[config.mk]
export PLATFORM = ihp-sg13g2
export DESIGN_NAME = alien_sprite_renderer
export DESIGN_NICKNAME = d
export VERILOG_FILES = /design/src/rtl/sprite_pkg.sv /design/src/rtl/alien_sprite_renderer.sv
export SDC_FILE = /design/constraint.sdc
export NUM_CORES = 1
export LEC_CHECK = 0
export ABC_CLOCK_PERIOD_IN_PS = 3300
export BUFFER_PORTS_ARGS = -buffer_cell sg13g2_buf_1
export CAP_MARGIN = 25
export CORE_UTILIZATION = 33
export CTS_BUF_LIST = sg13g2_buf_8
export DETAILED_ROUTE_END_ITERATION = 8
export MAX_ROUTING_LAYER = Metal4
export PLACE_DENSITY_LB_ADDON = 0.05
export SLEW_MARGIN = 10
export SYNTH_ARGS = -nofsm -noshare
export SYNTH_HDL_FRONTEND = slang
export SYNTH_SLANG_ARGS = --single-unit
[constraint.sdc]
create_clock -name clk -period 3.3 [get_ports clk]
set_input_delay 0.33 -clock clk [delete_from_list [all_inputs] [get_ports clk]]
set_output_delay 0.33 -clock clk [all_outputs]
set_load 0.03 [all_outputs]
[src/rtl/sprite_pkg.sv]
// Shared constants and state encoding for the alien sprite renderers.
// Beam geometry follows the standard 640x480 VGA timing.
package sprite_pkg;

    localparam int DEF_SPRITE_W    = 12;
    localparam int DEF_SPRITE_H    = 12;
    localparam int DEF_SCALE_SHIFT = 1;
    localparam int DEF_H_FETCH     = 640;
    localparam int DEF_V_TOTAL     = 525;
    localparam int H_TOTAL         = 800;
    localparam int POS_W           = 10;

    typedef enum logic [1:0] {
        IDLE,
        FETCH,
        ARMED,
        DRAW
    } state_t;

endpackage

[src/rtl/alien_sprite_renderer.sv]
// Fetches one sprite row per scanline during hblank and serialises it into a
// 1-bit pixel stream, registered one cycle behind the sampled beam position.
module alien_sprite_renderer
    import sprite_pkg::*;
#(
    parameter int SPRITE_W    = DEF_SPRITE_W,
    parameter int SPRITE_H    = DEF_SPRITE_H,
    parameter int SCALE_SHIFT = DEF_SCALE_SHIFT,
    parameter int H_FETCH     = DEF_H_FETCH,
    parameter int V_TOTAL     = DEF_V_TOTAL
) (
    input  logic                clk,
    input  logic                rst_n,
    input  logic [POS_W-1:0]    hpos,
    input  logic [POS_W-1:0]    vpos,
    input  logic                enable,
    input  logic [POS_W-1:0]    alien_x,
    input  logic [POS_W-1:0]    alien_y,
    output logic [3:0]          row_index,
    input  logic [SPRITE_W-1:0] row_data,
    output logic                pixel_on,
    output logic                busy
);

    localparam int HS    = SPRITE_H << SCALE_SHIFT;
    localparam int WS    = SPRITE_W << SCALE_SHIFT;
    localparam int COL_W = $clog2(WS + 1);
    localparam int IDX_W = $clog2(SPRITE_W);

    state_t              state, state_n;
    logic [3:0]          row_index_n;
    logic [SPRITE_W-1:0] line_buf, line_buf_n;
    logic [COL_W-1:0]    col, col_n, col_inc;
    logic                pixel_n;
    logic [POS_W:0]      next_line, line_off, top_edge;
    logic                at_fetch, fetch_hit;
    logic [IDX_W-1:0]    pix_idx;

    // Line arithmetic is one bit wider than the beam counters so alien_y+HS cannot wrap.
    assign top_edge  = {1'b0, alien_y};
    assign next_line = (vpos == POS_W'(V_TOTAL - 1)) ? '0 : {1'b0, vpos} + (POS_W+1)'(1);
    assign line_off  = next_line - top_edge;
    assign at_fetch  = (hpos == POS_W'(H_FETCH));
    assign fetch_hit = enable && at_fetch && (next_line >= top_edge) &&
                       (next_line < top_edge + (POS_W+1)'(HS));

    assign col_inc = col + COL_W'(1);
    assign pix_idx = IDX_W'(SPRITE_W - 1) - IDX_W'(col_inc >> SCALE_SHIFT);
    assign busy    = (state != IDLE);

    always_comb begin
        // NOTE: every output of this block gets a default first, so no path can infer a latch.
        state_n     = state;
        row_index_n = row_index;
        line_buf_n  = line_buf;
        col_n       = col;
        pixel_n     = 1'b0;

        if (!enable) begin
            state_n = IDLE;
        end else if (at_fetch) begin
            // Start of hblank abandons any unfinished line before deciding on a new fetch.
            state_n = IDLE;
            if (fetch_hit) begin
                state_n     = FETCH;
                row_index_n = 4'(line_off >> SCALE_SHIFT);
            end
        end else begin
            unique case (state)
                IDLE: ;
                FETCH: begin
                    line_buf_n = row_data;
                    state_n    = ARMED;
                end
                ARMED: begin
                    if (hpos == alien_x && hpos < POS_W'(H_FETCH)) begin
                        state_n = DRAW;
                        col_n   = '0;
                        pixel_n = line_buf[SPRITE_W-1];
                    end
                end
                DRAW: begin
                    col_n = col_inc;
                    if (col_inc == COL_W'(WS))
                        state_n = IDLE;
                    else
                        pixel_n = line_buf[pix_idx];
                end
                default: state_n = IDLE;
            endcase
        end
    end

    always_ff @(posedge clk or negedge rst_n) begin
        if (!rst_n) begin
            state     <= IDLE;
            row_index <= '0;
            line_buf  <= '0;
            col       <= '0;
            pixel_on  <= 1'b0;
        end else begin
            // NOTE: non-blocking updates keep every register sampling pre-edge values.
            state     <= state_n;
            row_index <= row_index_n;
            line_buf  <= line_buf_n;
            col       <= col_n;
            pixel_on  <= pixel_n;
        end
    end

endmodule

==> run_results.csv <==
group,metric,value,unit
logic_synthesis,synth_top_area_cell,"dfrbpq_1",
floorplanning,initial_utilization,34.4,%
layout,syn_to_final_growth,8.58,%
min_path,hold_end,"line_buf[5]$_DFFE_PN0P_",
setup_path,required,3.32,ns
min_path,whs_path_depth,1,
route,route.antenna.remaining_nets,0,
power_and_ir_drop,p_total,691,uW
route,totalWireLength,9830,um
setup_path,regToRegSetupSlack,1.93,ns
logic_synthesis,synth_top_area_share,25.9,%
floorplanning,die_area,23200,um^2
logic_synthesis,synthesis.nets,389,
sta,fin_crit,2.09,ns
setup_path,crit_path_end_kind,"flop",
power_and_ir_drop,power_per_cell_area,140,nW/um^2
logic_synthesis,synth-seq-cells,24,
placement,place_ws,1.05,ns
sta,finalWorstSetupSlack,1.21,ns
setup_path,path_cells,"buf_1 -> and4_1 -> buf_1 -> and3_1 -> nand2_2 -> nand4_1 -> nand4_1 -> nor4_1 -> or4_1 -> and4_1 -> mux2_1",
floorplanning,die_height,152,um
setup_path,crit_path_max_incr_delay,0.24,ns
sta,tns,0,ns
power_and_ir_drop,pwr-share-comb,16.5,%
floorplanning,taps,0,
setup_path,worstSetupPathType,"input port to flop",
setup_path,start_kind,"input port",
layout,final_cell_mix,"79 x buf_1, 40 x o21ai_1, 24 x dfrbpq_1",
layout,drive_gt1_share,2.53,%
clocking,insertion_delay,0.14,ns
setup_path,critPathBufInv,2,
clocking,cts_buffers,5,
run_status,status,"complete, no violations",
setup_path,slowest_stage,"and3_1",
run,maxCapViolCount,0,
sta,finalSetupViolations,0,
setup_path,rr_worst_depth,8,
power_and_ir_drop,p_leak,531,nW
route,drc,0,
route,detail_route.iter0.violations,194,
setup_path,worst-path-max-fanout,8,
power_and_ir_drop,switching_share,19.9,%
logic_synthesis,syn_area,4550,um^2
layout,final_common_cell,"buf_1",
setup_path,r2r_end,"pixel_on$_DFF_PN0_",
global_routing,antenna_found_initial,0,
placement,place_inst,390,
power_and_ir_drop,switching_power,138,uW
sta,finalCritPeriodShare,63.4,%
logic_synthesis,seq_area_frac_synth,25.9,%
min_path,hold_class,"flop to flop",
clocking,cts_sinks,24,
global_routing,grt_usage,8.19,%
route,via_per_inst,6.31,
sta,slew_headroom,86.7,%
power_and_ir_drop,clockPowerShare,26.4,%
clocking,clockBufferDepth,2,
layout,fin_nets,452,
layout,stdcell_area,4940,um^2
logic_synthesis,avgSynthCellArea,13.6,um^2
route,wl_per_cell,24.9,um
clocking,htreeDepth,2,
power_and_ir_drop,p_seq_share,57.2,%
clocking,postCtsSetupBuffers,0,
placement,dpl_cell_area,4820,um^2
floorplanning,die_w,152,um
clocking,clk_pin_slew,0.03,ns
route,vias,2493,
clocking,cts_resized,0,
setup_path,crit_arrival,2.12,ns
clocking,cts-root-buf,"buf_8",
sta,hold_viol_final,0,
logic_synthesis,synth_cells,334,
global_routing,grt_first_pass_wirelength,16300,um
setup_path,r2r-start,"col[1]$_DFFE_PN0P_",
sta,tightest_slew,0.334,ns
global_routing,grt_pass1_vias,2712,
route,first_pass_iters,4,
floorplanning,rows,30,
sta,clock_skew,0.00201,ns
layout,fin_util,37.3,%
sta,rsz0062_at_grt,"no",
global_routing,grt_max_degree,9,
logic_synthesis,ys_types,36,
sta,drv_fanout,0,
layout,finalNonFillerCells,395,
sta,timing.fmax,478,MHz
logic_synthesis,synth_area_leaders,"dfrbpq_1 26%, mux2_1 8.0%, o21ai_1 8.0%, xnor2_1 5.7%, a21oi_1 4.2%",
clocking,cts_hold_buf,0,
sta,hold_ws,0.317,ns
floorplanning,pin_count,61,
sta,finalMaxSlewViolations,0,
layout,antenna_cells,0,
setup_path,critPathTopFamily,"simple AND/OR/NAND/NOR gates",
floorplanning,core_area,13200,um^2
power_and_ir_drop,intPower,553,uW
power_and_ir_drop,ir_worst_vdd,0.00220,V
logic_synthesis,synth_warnings,1,
clocking,cts_tree,"built",
placement,dpl.hpwl,8160,um
placement,place.gp.congestion,0.690,
placement,port_buffers,60,
global_routing,grt.overflow.total,0,
min_path,hp-start,"line_buf[5]$_DFFE_PN0P_",
## worst max-delay path by stage
stage | slack [ns] | endpoint | startpoint | depth (start not counted)
finish | 1.21 | row_index[0]$_DFFE_PN0P_ | vpos[0] | 11
global route | 1.01 | row_index[1]$_DFFE_PN0P_ | vpos[0] | 11
CTS | 1.20 | row_index[1]$_DFFE_PN0P_ | vpos[0] | 11
detailed placement | 1.05 | row_index[0]$_DFFE_PN0P_ | vpos[0] | 11
global placement | 1.11 | row_index[0]$_DFFE_PN0P_ | vpos[0] | 11
floorplan | 1.47 | row_index[0]$_DFFE_PN0P_ | vpos[2] | 13
## logic make-up (layout without fill, tap and decap cells)
logic type             Yosys count  count (layout)  synth area share, %
AO/OA/AOI/OAI                   84              84                 18.6
AND/OR/NAND/NOR                136             136                 28.1
flip-flops                      24              24                 25.9
XOR/XNOR                        25              25                 7.98
multiplexers                    23              23                 10.5
buffers and inverters           42             103                 8.90
## Yosys cell counts
master / count
a21oi_2: 1
buf_16: 1
xnor2_1: 18
inv_1: 19
nand3b_1: 4
or2_1: 5
buf_8: 5
xor2_1: 7
buf_1: 12
nand2_2: 1
a221oi_1: 7
nand3_1: 12
nor4_1: 12
dfrbpq_1: 24
buf_2: 4
a21o_1: 7
a22oi_1: 8
nor4_2: 1
nor3_2: 1
mux2_1: 20
o21ai_1: 40
or4_1: 1
and2_1: 7
a21oi_1: 21
buf_4: 1
nand2_1: 20
nor3_1: 9
nand2b_1: 10
nand4_1: 8
or3_1: 1
nor2_1: 23
and4_1: 4
and2_2: 1
nor2b_1: 11
and3_1: 5
mux4_1: 3
## routing by layer
layer / part of all wire, % / global-route usage (%) / routed length [um] / up-vias
Metal5: 0 / - / 0 / -
Metal4: 1.4 / 0 / 135 / 0
Metal3: 48 / 9.99 / 4730 / 27
Metal2: 51 / 14.0 / 4970 / 1126
Metal1: - / - / - / 1340
## layout make-up
class	count	area, um^2
Fill cell	889	8290
Sequential cell	24	1180
Timing Repair Buffer	79	573
Inverter	19	103
Clock buffer	5	118
Multi-Input combinational cell	268	2960
## sequential cells by signal, indices dropped and copies added, names as in the netlist
name	cells
pixel_on	1
row_index	4
line_buf	12
state	2
col	5
## worst register-to-register path, delay by kind of cell (launching register included)
| kind | cells | stage delay [ns] |
|---|---|---|
| AOI/OAI and AO/OA | 5 | 0.53 |
| DFF | 1 | 0.30 |
| xor gates and xnor gates | 1 | 0.19 |
| muxes | 1 | 0.19 |
| and+or+nand+nor | 1 | 0.05 |
## power by group through the flow
stage	logic, mW	clock network (mW)	registers, mW
after detailed placement	0.113	0	0.399
after CTS	0.114	0.187	0.395
final	0.114	0.182	0.395
after global placement	0.115	0	0.399
after floorplan	0.0751	0	0.399
after global routing	0.129	0.199	0.395
Power figures use the tool's default switching activity.
